[config.mk]
export PLATFORM = asap7
export DESIGN_NAME = bus_fabric
export DESIGN_NICKNAME = d
export VERILOG_FILES = /design/src/rtl/bus_fabric.sv
export SDC_FILE = /design/constraint.sdc
export NUM_CORES = 1
export LEC_CHECK = 0
export BUFFER_PORTS_ARGS = -buffer_cell BUFx4_ASAP7_75t_R
export CAP_MARGIN = 20
export CELL_PAD_IN_SITES_DETAIL_PLACEMENT = 0
export CELL_PAD_IN_SITES_GLOBAL_PLACEMENT = 1
export CORE_MARGIN = 3
export CORE_UTILIZATION = 44
export CORNER = WC
export DETAILED_ROUTE_END_ITERATION = 8
export GPL_TIMING_DRIVEN = 0
export PLACE_DENSITY = 0.95
export SETUP_SLACK_MARGIN = 40.0
export SYNTH_ARGS = -nofsm -noshare
export SYNTH_HDL_FRONTEND = slang
export SYNTH_SLANG_ARGS = --single-unit
export TNS_END_PERCENT = 1
[constraint.sdc]
# times in ps, capacitances in fF
create_clock -name clk -period 1352 [get_ports clk]
set_input_delay 67.6 -clock clk [delete_from_list [all_inputs] [get_ports clk]]
set_output_delay 67.6 -clock clk [all_outputs]
set_load 5 [all_outputs]
[src/rtl/bus_fabric.sv]
// N-port memory interconnect: per-port RAM/ROM/IO decode with registered read muxing,
// a shared debug-output FIFO, sticky completion tracking and a ROM-write error counter.
module bus_fabric #(
    parameter int          NPORTS     = 2,
    parameter int          RAM_AW     = 14,
    parameter int          ROM_AW     = 15,
    parameter logic [15:0] DPORT_ADDR = 16'h4000,
    parameter logic [15:0] DONE_ADDR  = 16'h4100,
    parameter int          FIFO_DEPTH = 8
) (
    input  logic                     clk,
    input  logic                     rst,
    input  logic [16*NPORTS-1:0]     addr_i,
    input  logic [8*NPORTS-1:0]      wdata_i,
    input  logic [NPORTS-1:0]        we_i,
    output logic [8*NPORTS-1:0]      rdata_o,
    output logic [NPORTS-1:0]        ram_we_o,
    output logic [RAM_AW*NPORTS-1:0] ram_addr_o,
    output logic [8*NPORTS-1:0]      ram_wdata_o,
    input  logic [8*NPORTS-1:0]      ram_rdata_i,
    output logic [ROM_AW*NPORTS-1:0] rom_addr_o,
    input  logic [8*NPORTS-1:0]      rom_rdata_i,
    output logic [7:0]               dport_data_o,
    output logic                     dport_valid_o,
    input  logic                     dport_ready_i,
    output logic                     dport_overflow_o,
    output logic                     done_o,
    output logic [7:0]               err_count_o
);

    localparam int          PW        = (FIFO_DEPTH > 1) ? $clog2(FIFO_DEPTH) : 1;
    localparam int          CW        = PW + 1;
    localparam int          NW        = $clog2(NPORTS + 1);
    localparam logic [16:0] RAM_LIMIT = 17'(2 ** RAM_AW);
    localparam logic [16:0] ROM_BASE  = 17'(65536 - 2 ** ROM_AW);

    logic [NPORTS-1:0] csRam, csRom, csRam_q, csRom_q;
    logic [NPORTS-1:0] pushReq, doneReq, romWr, pushAcc;
    logic [NPORTS-1:0] doneFlags_q;
    logic [7:0]        fifoMem [FIFO_DEPTH];
    logic [PW-1:0]     wrPtr_q, rdPtr_q;
    logic [PW-1:0]     pushIdx [NPORTS];
    logic [CW-1:0]     count_q, freeSlots, accCount;
    logic              overflow_q, dropped, pop;
    logic [NW-1:0]     romCount;
    logic [8:0]        errSum;
    logic [7:0]        errCount_q, errCount_d;

    genvar g;
    for (g = 0; g < NPORTS; g++) begin : g_port
        logic [15:0] portAddr;
        assign portAddr    = addr_i[g*16 +: 16];
        assign csRam[g]    = {1'b0, portAddr} < RAM_LIMIT;
        assign csRom[g]    = {1'b0, portAddr} >= ROM_BASE;
        assign pushReq[g]  = we_i[g] && (portAddr == DPORT_ADDR);
        assign doneReq[g]  = we_i[g] && (portAddr == DONE_ADDR);
        assign romWr[g]    = we_i[g] && csRom[g];
        assign ram_addr_o[g*RAM_AW +: RAM_AW] = portAddr[RAM_AW-1:0];
        assign rom_addr_o[g*ROM_AW +: ROM_AW] = portAddr[ROM_AW-1:0];
        assign rdata_o[g*8 +: 8] = csRam_q[g] ? ram_rdata_i[g*8 +: 8] :
                                   csRom_q[g] ? rom_rdata_i[g*8 +: 8] : 8'h00;
    end

    assign ram_we_o         = we_i & csRam;
    assign ram_wdata_o      = wdata_i;
    assign dport_valid_o    = (count_q != '0);
    assign dport_data_o     = dport_valid_o ? fifoMem[rdPtr_q] : 8'h00;
    assign dport_overflow_o = overflow_q;
    assign done_o           = &doneFlags_q;
    assign err_count_o      = errCount_q;
    assign pop              = dport_valid_o && dport_ready_i;

    // Space is judged against the occupancy at the start of the cycle, so a pop never
    // makes room for pushes in the same cycle; lower port indices win the free slots.
    always_comb begin
        freeSlots = CW'(FIFO_DEPTH) - count_q;
        accCount  = '0;
        pushAcc   = '0;
        dropped   = 1'b0;
        for (int p = 0; p < NPORTS; p++) begin
            pushIdx[p] = wrPtr_q + accCount[PW-1:0];
            if (pushReq[p]) begin
                if (accCount < freeSlots) begin
                    pushAcc[p] = 1'b1;
                    accCount   = accCount + CW'(1);
                end else begin
                    dropped = 1'b1;
                end
            end
        end
    end

    always_comb begin
        romCount = '0;
        for (int p = 0; p < NPORTS; p++) begin
            romCount = romCount + NW'(romWr[p]);
        end
        errSum     = {1'b0, errCount_q} + 9'(romCount);
        errCount_d = (errSum > 9'd255) ? 8'hFF : errSum[7:0];
    end

    always_ff @(posedge clk) begin
        for (int p = 0; p < NPORTS; p++) begin
            if (pushAcc[p] && !rst) begin
                fifoMem[pushIdx[p]] <= wdata_i[p*8 +: 8];
            end
        end
    end

    always_ff @(posedge clk) begin
        if (rst) begin
            csRam_q     <= '0;
            csRom_q     <= '0;
            wrPtr_q     <= '0;
            rdPtr_q     <= '0;
            count_q     <= '0;
            overflow_q  <= 1'b0;
            doneFlags_q <= '0;
            errCount_q  <= 8'h00;
        end else begin
            csRam_q     <= csRam;
            csRom_q     <= csRom;
            wrPtr_q     <= wrPtr_q + accCount[PW-1:0];
            rdPtr_q     <= rdPtr_q + PW'(pop);
            count_q     <= count_q + accCount - CW'(pop);
            overflow_q  <= overflow_q | dropped;
            doneFlags_q <= doneFlags_q | doneReq;
            errCount_q  <= errCount_d;
        end
    end

endmodule

==> metrics.md, run 1 <==
| Metric | Value |
|---|---|
| Static Leakage | 1420 nW |
| Final nets | 987 |
| CTS tree | built |
| Crit path required time | 1284 ps |
| Setup violators final | 0 |
| Die height | 19.8 um |
| Tmin final | ~650 ps |
| Crit path max-delay family | buffers and inverters |
| WS Path Type | flop to output port |
| Pins Over Slew Limit | 0 |
| Vias in the first global route | 6684 |
| Ys Warns | 1 |
| Clock Tree Buf Depth | 2 |
| Synth cell count leaders | 111 x BUFx2, 89 x DFFHQNx1, 69 x INVx1, 59 x NOR2x1, 43 x AO21x1 |
| Xor/xnor share of the synthesized area | roughly 2.7% |
| P_int | 0.000146 W |
| PwrDens | 2080 nW/um^2 |
| CP max stage cell | DFFHQNx1 |
| Worst hold path cell count | 3 |
| Sw Pwr | 0.0000791 W |
| Hold_buf cts | 0 |
| Setup TNS | 0 ps |
| # diodes | 0 |
| Combinational Power Share | approximately 51% |
| Layout cell share with drive strength beyond 1 | 46.0% |
| GP Congestion | 0.559 |
| First-pass GRT wire length | 3920 um |
| Actual slew at the worst max-slew pin | around 150 ps |
| Clock Sinks | 89 |
| Core area | 186 um^2 |
| Syn Nets | 783 |
| Peak VDD IR | 1370 uV |
| Reg2reg setup slack | around 740 ps |
| Max Fclk | 1530 MHz |
| CTS Buf Count | 9 |
| Grt ovf | 0 |
| Reg2reg path depth | 10 |
| Critical path buffer and inverter count | 4 |
| Clk slew on worst S/H paths | 40 ps |
| WL final | 2670 um |
| H-tree levels | 3 |
| Ys flop type | DFFHQNx1 |
| Syn Inst Count | 696 |
| Largest stage delay, worst path | about 130 ps |
| Synth top area share | 30.9% |
| Crit Reg-Reg Startpoint | count_q[3]$_SDFF_PP0_ |
| Crit Reg-Reg Endpoint | count_q[2]$_SDFF_PP0_ |
| Area Growth Syn to Fin | 29.7% |
| Period utilisation layout | 48.2% |
| Max-capacitance violation count | 0 |
| Number of gates resized after CTS | 0 |
| Min-delay worst type | input pin to flop |
| Status | completed |
| Mapped Area | ~84 um^2 |
| Die ar. | 393 um^2 |
| Via count | 7324 |
| Hold worst-path end | csRam_q[1]$_SDFF_PP0_ |
| Post-CTS setup buffers | 0 |
| CTS root buf | BUFx4 |
| Crit path DAT | 584 ps |
| Largest net degree at the start of global routing | 15 |
| Worst-Skew Late Latency | 97 ps |
| Cell taking the most area after synthesis | DFFHQNx1 |
| Total power | roughly 0.00023 W |
| Yosys reg bits | 89 |
| Clk network pwr share | 19.6% |
| Complex-gate fraction of the synthesized area | 29.0% |
| Relative slew slack | 54.5% |
| Final HPWL DP | 2190 um |
| ANT nets after route | 0 |
| Wl on M2 | 812 um |
| Register Area | 26.0 um^2 |
| Syn Area/Cell | 0.121 um^2 |
| Fill count | 1066 |
| Clock Skew | 6.13 ps |
| Area share of and/or/nand/nor cells after synthesis | 23.2% |
| Adder-cell share of the synthesized area | 0.486% |
| Routed length on M3 | approximately 1200 um |
| RSZ-0062 raised after global routing | false |
| WL M4 | 497 um |
| # DRC | 0 |
| Crit path launch type | flop |
| Crit path cell chain | INVx1, BUFx2, OA211x2, OR3x1, OA211x2, BUFx2, BUFx4 |
| Seq/Total Area, Yosys | 30.9% |
| WL/cell | 2.66 um |
| Initial Util | 45.2% |
| Area of the multi-input gates | roughly 46 um^2 |
| Crit. End Element | output port |
| Largest family of logic cells by synthesized area | compound AO/OA/AOI/OAI gates |
| Synth unique cells | 38 |
| Tot GR Track Use | 8.04% |
| Reg power frac | 29.6% |
| Top-count cell post-synth | BUFx2 |
| Die width | 19.8 um |
| Row count | 50 |
| Top cells by area, synth | DFFHQNx1 31%, BUFx2 9.6%, AO221x1 7.3% |
| Hold Crit Start | addr_i[30] |
| Crit Path Max Fanout | 10 |
| # IOs | 196 |
| First drt pass iteration count | 4 |
| IO buf count | 193 |
| Final hold violation count | 0 |
| Switch share | 34.9% |
| DR vias/cell | 7.29 |
| Share of flip-flops with an asynchronous set or reset | 0% |
| 1st-iter DRT viols | 201 |
==> per-layer routing <==
| layer | track usage (%) | up-vias | part of all wire [%] |
|---|---|---|---|
| M2 | 15.3 | 3775 | 30 |
| M4 | 5.95 | 127 | 19 |
| M7 | 0 | - | 0 |
| M6 | 0 | 0 | 0 |
| M3 | 14.7 | 601 | 43 |
| M1 | - | 2821 | - |
| M5 | 3.76 | 0 | 7.6 |
==> state kept, by name, summed over array words and instances (netlist names) <==
name and cells:
fifoMem 64, rdPtr_q 3, csRam_q 2, err_count_o 8, dport_overflow_o 1, doneFlags_q 2
wrPtr_q 3, csRom_q 2, count_q 4
==> cell type report <==
class                   count  area share, %
repair buffers            193           18.1
clock inverters             1          0.294
plain buffers             115           7.82
flip-flops and latches     89           23.8
clock buffers              15           1.86
multi-input cells         422           42.7
inverters                  70           2.82
well taps                 100           2.67
==> worst min-delay path: cells and delay by family <==
kind / cells / cell delay (ps)
and+or+nand+nor: 1 / 23
buffers and inverters: 2 / 39
==> layout by cell type, fill, tap and decap left out, types with 24 or more instances in the layout <==
cell type | netlist | routed
NAND2x1 | 35 | 35
OR3x1 | 24 | 24
AO221x1 | 42 | 42
BUFx4 | 0 | 202
DFFHQNx1 | 89 | 89
OA211x2 | 34 | 34
BUFx2 | 111 | 113
AO21x1 | 43 | 43
INVx1 | 69 | 69
NOR2x1 | 59 | 59
==> power groups by stage <==
stage               Combinational [W]  Clock (W)  Sequential [W]
finish                       0.000115  0.0000443       0.0000670
global route                 0.000120  0.0000464       0.0000672
CTS                          0.000116  0.0000445       0.0000670
detailed placement           0.000116          0       0.0000697
global placement             0.000115          0       0.0000697
floorplan                   0.0000819          0       0.0000692
==> cell families (layout without fill, tap and decap cells) <==
| kind of cell | count (synthesis) | in the layout |
|---|---|---|
| and+or+nand+nor | 207 | 207 |
| AOI/OAI and AO/OA | 199 | 199 |
| buffers and inverters | 185 | 394 |
| DFF | 89 | 89 |
| xor gates and xnor gates | 14 | 14 |
| adders and majority gates | 2 | 2 |
==> worst max path at each step <==
stage                     startpoint               endpoint  slack (ps)  cells after the start
2_1_floorplan             addr_i[29]  count_q[2]$_SDFF_PP0_         756                     10
3_3_place_gp              addr_i[29]  count_q[2]$_SDFF_PP0_         693                     11
3_5_place_dp              addr_i[29]  count_q[2]$_SDFF_PP0_         690                     11
4_1_cts        rdPtr_q[0]$_SDFF_PP0_        dport_data_o[6]         700                      7
5_1_grt        rdPtr_q[0]$_SDFF_PP0_        dport_data_o[6]         680                      7
6_report       rdPtr_q[0]$_SDFF_PP0_        dport_data_o[6]         700                      7
==> per-stage QoR <==
step / hold slack, ps / utilization, % / area (um^2) / setup slack [ps] / instances
finish: 6.45 / 58.6 / 109 / 700 / 1005
global route: 1.88 / 58.6 / 109 / 680 / 1005
CTS: 4.64 / 58.6 / 109 / 700 / 1005
detailed placement: 76.7 / 57.4 / 107 / 690 / 989
global placement: 76.5 / 57.4 / 107 / 693 / 989
floorplan: 74.2 / - / 84.1 / 756 / 696
Note: power is estimated with default switching activity, not from simulation.
==> run 2, diff against run 1 <==
CORE_UTILIZATION = 37   (was 44)
PLACE_DENSITY = 0.86   (was 0.95)
clock period = 530 ps   (was 1352 ps; I/O delays follow)
==> metrics.md, run 2 (same netlist as run 1, synthesis figures left out) <==
| Metric | Value |
|---|---|
| Status | finished, violations left |
| Failing checks | setup timing |
| Crit path launch type | flop |
| Final HPWL DP | 2220 um (+1.4%) |
| Crit Path Max Fanout | 3 (-7) |
| Grt ovf | 0 (unchanged) |
| GP Congestion | 0.567 (+1.5%) |
| Critical path buffer and inverter count | 1 (-3) |
| Vias in the first global route | 6897 (+3.2%) |
| WL M4 | 473 um (-4.8%) |
| RSZ-0062 raised after global routing | true |
| Largest net degree at the start of global routing | 16 (+1) |
| Via count | 7645 (+4.4%) |
| Crit path DAT | 616 ps (+32 ps) |
| Wl on M2 | 876 um (+7.9%) |
| Period utilisation layout | 102% |
| Clock Sinks | 89 (unchanged) |
| H-tree levels | 3 (unchanged) |
| Final hold violation count | 0 (unchanged) |
| Max reg flops | 64 (unchanged) |
| Area Growth Syn to Fin | 36.9% |
| ANT nets after route | 0 (unchanged) |
| Tot GR Track Use | 7.46% (-0.58 points) |
| Largest stage delay, worst path | 82 ps (-44 ps) |
| WL/cell | 2.65 um (-0.22%) |
| # diodes | 0 (unchanged) |
| Crit path required time | 607 ps (-677 ps) |
| Relative slew slack | 53.5% (-0.95 points) |
| Die ar. | 444 um^2 (+13%) |
| Clk slew on worst S/H paths | 45 ps (+4 ps) |
| Commonest non-fill, non-tap cell in the layout | BUFx4 |
| Setup WS pre-CTS | -84.6 ps (-775 ps) |
| PwrDens | 5250 nW/um^2 (+150%) |
| CP max stage cell | DFFHQNx1 |
| # DRC | 0 (unchanged) |
| CTS Buf Count | 9 (unchanged) |
| Clock Tree Buf Depth | 2 (unchanged) |
| CTS root buf | BUFx4 |
| First drt pass iteration count | 4 (unchanged) |
| DR vias/cell | 7.21 (-1.0%) |
| Max-capacitance violation count | 0 (unchanged) |
| Peak VDD IR | 5120 uV (+270%) |
| WS Path Type | flop to flop |
| Worst-Skew Late Latency | 98 ps (about the same) |
| Final nets | 1034 (+4.8%) |
| Most frequent cells in the layout | 194 x BUFx4, 128 x BUFx2, 88 x DFFHQNx1 |
| Layout cell share with drive strength beyond 1 | 50.1% (+4.1 points) |
| Min-delay worst type | input pin to flop |
| Crit path cell chain | BUFx3, OR2x2, OA31x2, AND3x2, AO221x1, XNOR2x2, NOR2x1, FAx1, XNOR2x2, AND3x1, OA21x2 |
| PnR worst setup slack | -9.17 ps (-709 ps) |
| Crit path max-delay family | simple AND/OR/NAND/NOR gates |
| First-pass GRT wire length | 4090 um (+4.4%) |
| Tmin final | around 540 ps |
| Routed length on M3 | 1230 um (+6.4%) |
| WHS | 5.07 ps (-1.38 ps) |
| Die height | 21.1 um (+6.3%) |
| Core area | 219 um^2 (+18%) |
| # IOs | 196 (unchanged) |
| Actual slew at the worst max-slew pin | 149 ps (+3.04 ps) |
| Row count | 54 (+8.0%) |
| CTS tree | built |
| Pins Over Slew Limit | 0 (unchanged) |
| Static Leakage | 1570 nW (+10%) |
| IO buf count | 193 (unchanged) |
| Initial Util | 38.4% (-6.8 points) |
| 1st-iter DRT viols | 219 (+9.0%) |
| Setup violators final | 1 (+1) |
| Die width | 21.1 um (+6.3%) |
| Max Fclk | about 1900 MHz |
| CP dominant cell by count | XNOR2x2 |
| Clock Skew | 7.43 ps (+1.30 ps) |
| WL final | 2810 um (+5.2%) |
| Crit. End Element | flop |
[run 2: changes by cell type in the layout (fill, tap and decap cells not counted), moves of 3 or more]
cell     before  now
BUFx12f       0    4
NAND2x2       0    3
BUFx6f        1   20
NAND2x1      35   32
INVx1        69   65
BUFx2       113  128
BUFx4       202  194
BUFx3         2   17
[run 2: worst paths after layout]
check	start	endpoint	slack, ps	cells past startpoint
min	wdata_i[2]	fifoMem[7][2]$_DFFE_PP_	5	4
max reg2reg	count_q[1]$_SDFF_PP0_	count_q[2]$_SDFF_PP0_	-9	11
max	count_q[1]$_SDFF_PP0_	count_q[2]$_SDFF_PP0_	-9	11
min reg2reg	fifoMem[7][3]$_DFFE_PP_	fifoMem[7][3]$_DFFE_PP_	76	1
[run 2: power by group]
| part | internal (W) | switching [W] | leakage (nW) | total [W] |
|---|---|---|---|---|
| Clock | 0.0000347 | 0.0000589 | 26.2 | 0.0000937 |
| Combinational | 0.000185 | 0.000156 | 1280 | 0.000342 |
| Sequential | 0.000165 | 0.00000369 | 264 | 0.000169 |
| Total | 0.000385 | 0.000218 | 1570 | 0.000604 |
[run 2: worst min-delay path: cells and delay by family]
family	cells	cell delay, ps
buf+inv	2	65
compound gates	2	34
[run 2: area by class of cell]
type                       instances  area (um^2)
buffer                           115         10.1
clock buffer                      12         1.22
clock inverter                     4        0.816
fill                            1160          104
inverter                          70         3.18
multi-input combinational        422         46.9
sequential                        89         26.0
tap                              108         3.15
timing repair buffer             240         23.7
[run 2: repair_timing]
| item | CTS | global route |
|---|---|---|
| pin swaps | 48 | 53 |
| hold endpoints to repair | 54 | 2 |
| hold buffers | 30 | 2 |
| setup endpoints to repair | 74 | 80 |
| gates resized for setup | 76 | 12 |
| setup buffers | 14 | 0 |
| gates cloned | 1 | 0 |
[run 2: layer usage]
metal	up-vias	global-route usage (%)	share of wire, %
M6	0	0	0
M2	4010	13.9	31
M1	2915	-	-
M5	2	3.52	8.2
M4	136	5.13	17
M7	-	0	0
M3	582	14.2	44
[run 2: through the flow]
step                      util, %  power [W]  cell area [um^2]  TNS (ps)  std cells
after floorplan                 -   0.000384              84.1      -184        696
after global placement       48.8   0.000471               107     -2996        997
after detailed placement     48.8   0.000472               107     -3148        997
after CTS                    52.4   0.000599               115     -14.2       1058
after global routing         52.6   0.000621               115     -95.4       1060
final                        52.6   0.000604               115     -9.17       1060
==> run 3, diff against run 2 <==
ABC_CLOCK_PERIOD_IN_PS = 530   (was default)
MAX_ROUTING_LAYER = M5   (was default)
==> metrics.md, run 3 (same netlist as run 1, synthesis figures left out) <==
| Metric | Value |
|---|---|
| Status | finished, violations left |
| Failing checks | setup timing |
| Combinational Power Share | 56.6% (about the same) |
| WS Path Type | flop to flop |
| GP Congestion | 0.617 (+8.7%) |
| Setup WS pre-CTS | -84.6 ps (-0.0552 ps) |
| Static Leakage | 1570 nW (about the same) |
| Largest net degree at the start of global routing | 16 (unchanged) |
| Worst-Skew Late Latency | 99 ps (about the same) |
| Crit path launch type | flop |
| Vias in the first global route | 6891 (-0.087%) |
| Setup violators final | 1 (unchanged) |
| Final nets | 1034 (unchanged) |
| M2 usage | 14.4% (+0.48 points) |
| Peak VDD IR | 5130 uV (+0.15%) |
| IO buf count | 193 (unchanged) |
| Min-delay worst type | input pin to flop |
| Max-capacitance violation count | 0 (unchanged) |
| Tot GR Track Use | 9.72% (+2.3 points) |
| Post-route cell area | 115 um^2 (unchanged) |
| CTS Buf Count | 9 (unchanged) |
| RSZ-0062 raised after global routing | true |
| Pins Over Slew Limit | 0 (unchanged) |
| Clock Tree Buf Depth | 2 (unchanged) |
| Max reg flops | 64 (unchanged) |
| Final HPWL DP | 2220 um (unchanged) |
| Most frequent cells in the layout | 194 x BUFx4, 128 x BUFx2, 88 x DFFHQNx1 |
| M4 usage | 4.58% (-0.55 points) |
| DR vias/cell | 7.17 (-0.61%) |
| First-pass GRT wire length | 4100 um (+0.22%) |
| H-tree levels | 3 (unchanged) |
| # IOs | 196 (unchanged) |
| Core area | 219 um^2 (unchanged) |
| Row count | 54 (unchanged) |
| 1st-iter DRT viols | 232 (+5.9%) |
| CTS root buf | BUFx4 |
| Crit. End Element | flop |
| Clock Skew | 8.04 ps (+0.614 ps) |
| ANT nets after route | 0 (unchanged) |
| WL/cell | 2.65 um (-0.14%) |
| First drt pass iteration count | 4 (unchanged) |
| Relative slew slack | 52.9% (-0.63 points) |
| CTS tree | built |
| Final hold violation count | 0 (unchanged) |
| Via count | 7598 (-0.61%) |
| Clk network pwr share | 15.5% (about the same) |
| Clk slew on worst S/H paths | 45 ps (about the same) |
| Actual slew at the worst max-slew pin | 151 ps (+2.02 ps) |
| Reg2reg setup slack | -9 ps (about the same) |
| Crit path required time | 607 ps (about the same) |
| WL final | 2810 um (-0.14%) |
| Initial Util | 38.4% (unchanged) |
| # DRC | 0 (unchanged) |
| Final Util | 52.6% (unchanged) |
| Clock Sinks | 89 (unchanged) |
| DP Area | 107 um^2 (unchanged) |
| Area Growth Syn to Fin | 36.9% (unchanged) |
| Die height | 21.1 um (unchanged) |
| Max Fclk | 1850 MHz (about the same) |
| Commonest non-fill, non-tap cell in the layout | BUFx4 |
| Grt ovf | 0 (unchanged) |
| Sw Pwr | 0.000218 W (-0.14%) |
| PwrDens | 5250 nW/um^2 (about the same) |
| # diodes | 0 (unchanged) |
| Switch share | 36.1% (about the same) |
| Reg power frac | 27.9% (about the same) |
| Period utilisation layout | 102% (about the same) |
| P_int | 0.000385 W (about the same) |
| Tmin final | 539 ps (+0.183 ps) |
| Die width | 21.1 um (unchanged) |
| Global routing's busiest layer | M3 |
| Die ar. | 444 um^2 (unchanged) |
| Crit Path Max Fanout | 3 (unchanged) |
| Crit path DAT | 616 ps (about the same) |
| PnR worst setup slack | -9.36 ps (-0.183 ps) |
| Layout cell share with drive strength beyond 1 | 50.1% (unchanged) |
| M3 usage | 14.6% (+0.46 points) |
| Total power | 0.000604 W (about the same) |
[run 3: per-layer routing]
layer / vias to the layer above / wire length, um
M7: - / 0
M6: 0 / 0
M5: 0 / 192
M4: 136 / 429
M3: 601 / 1270
M2: 3946 / 911
M1: 2915 / -
[run 3: timing repair]
item,in CTS,in global routing
pin swaps,48,51
gates cloned,1,0
gates resized for setup,76,12
hold buffers,30,2
setup endpoints to repair,74,80
hold endpoints to repair,54,2
setup buffers,14,0
[run 3: worst max-delay path, cell delays in order, from the launching register on]
cell,delay [ps]
DFFHQNx1,82
BUFx3,31
OR2x2,29
OA31x2,39
AND3x2,49
AO221x1,48
XNOR2x2,62
NOR2x1,22
FAx1,30
XNOR2x2,53
AND3x1,38
OA21x2,32
[run 3: metrics by stage]
step | std cells | hold WS, ps | setup TNS, ps
after detailed placement | 997 | 75.1 | -3152
final | 1060 | 5.15 | -9.36
after global routing | 1060 | 1.66 | -95.0
after CTS | 1058 | 0.149 | -14.5
after global placement | 997 | 76.1 | -3000
after floorplan | 696 | 34.3 | -184
[run 3: worst paths after layout]
kind / from / end / cells past startpoint
max: count_q[1]$_SDFF_PP0_ / count_q[2]$_SDFF_PP0_ / 11
min: wdata_i[2] / fifoMem[7][2]$_DFFE_PP_ / 4
max reg2reg: count_q[1]$_SDFF_PP0_ / count_q[2]$_SDFF_PP0_ / 11
min reg2reg: fifoMem[7][3]$_DFFE_PP_ / fifoMem[7][3]$_DFFE_PP_ / 1
[run 3: area by class of cell]
cell class	instances	area, um^2
Multi-Input combinational cell	422	46.9
Clock inverter	4	0.816
Timing Repair Buffer	240	23.7
Fill cell	1160	104
Inverter	70	3.18
Sequential cell	89	26.0
Clock buffer	12	1.22
Tap cell	108	3.15
Buffer	115	10.1
[run 3: power by group through the flow]
stage	Sequential, W	Combinational [W]	Clock [W]
floorplan	0.000176	0.000208	0
global placement	0.000177	0.000294	0
detailed placement	0.000178	0.000294	0
CTS	0.000169	0.000336	0.0000937
global route	0.000169	0.000354	0.0000989
finish	0.000169	0.000342	0.0000934
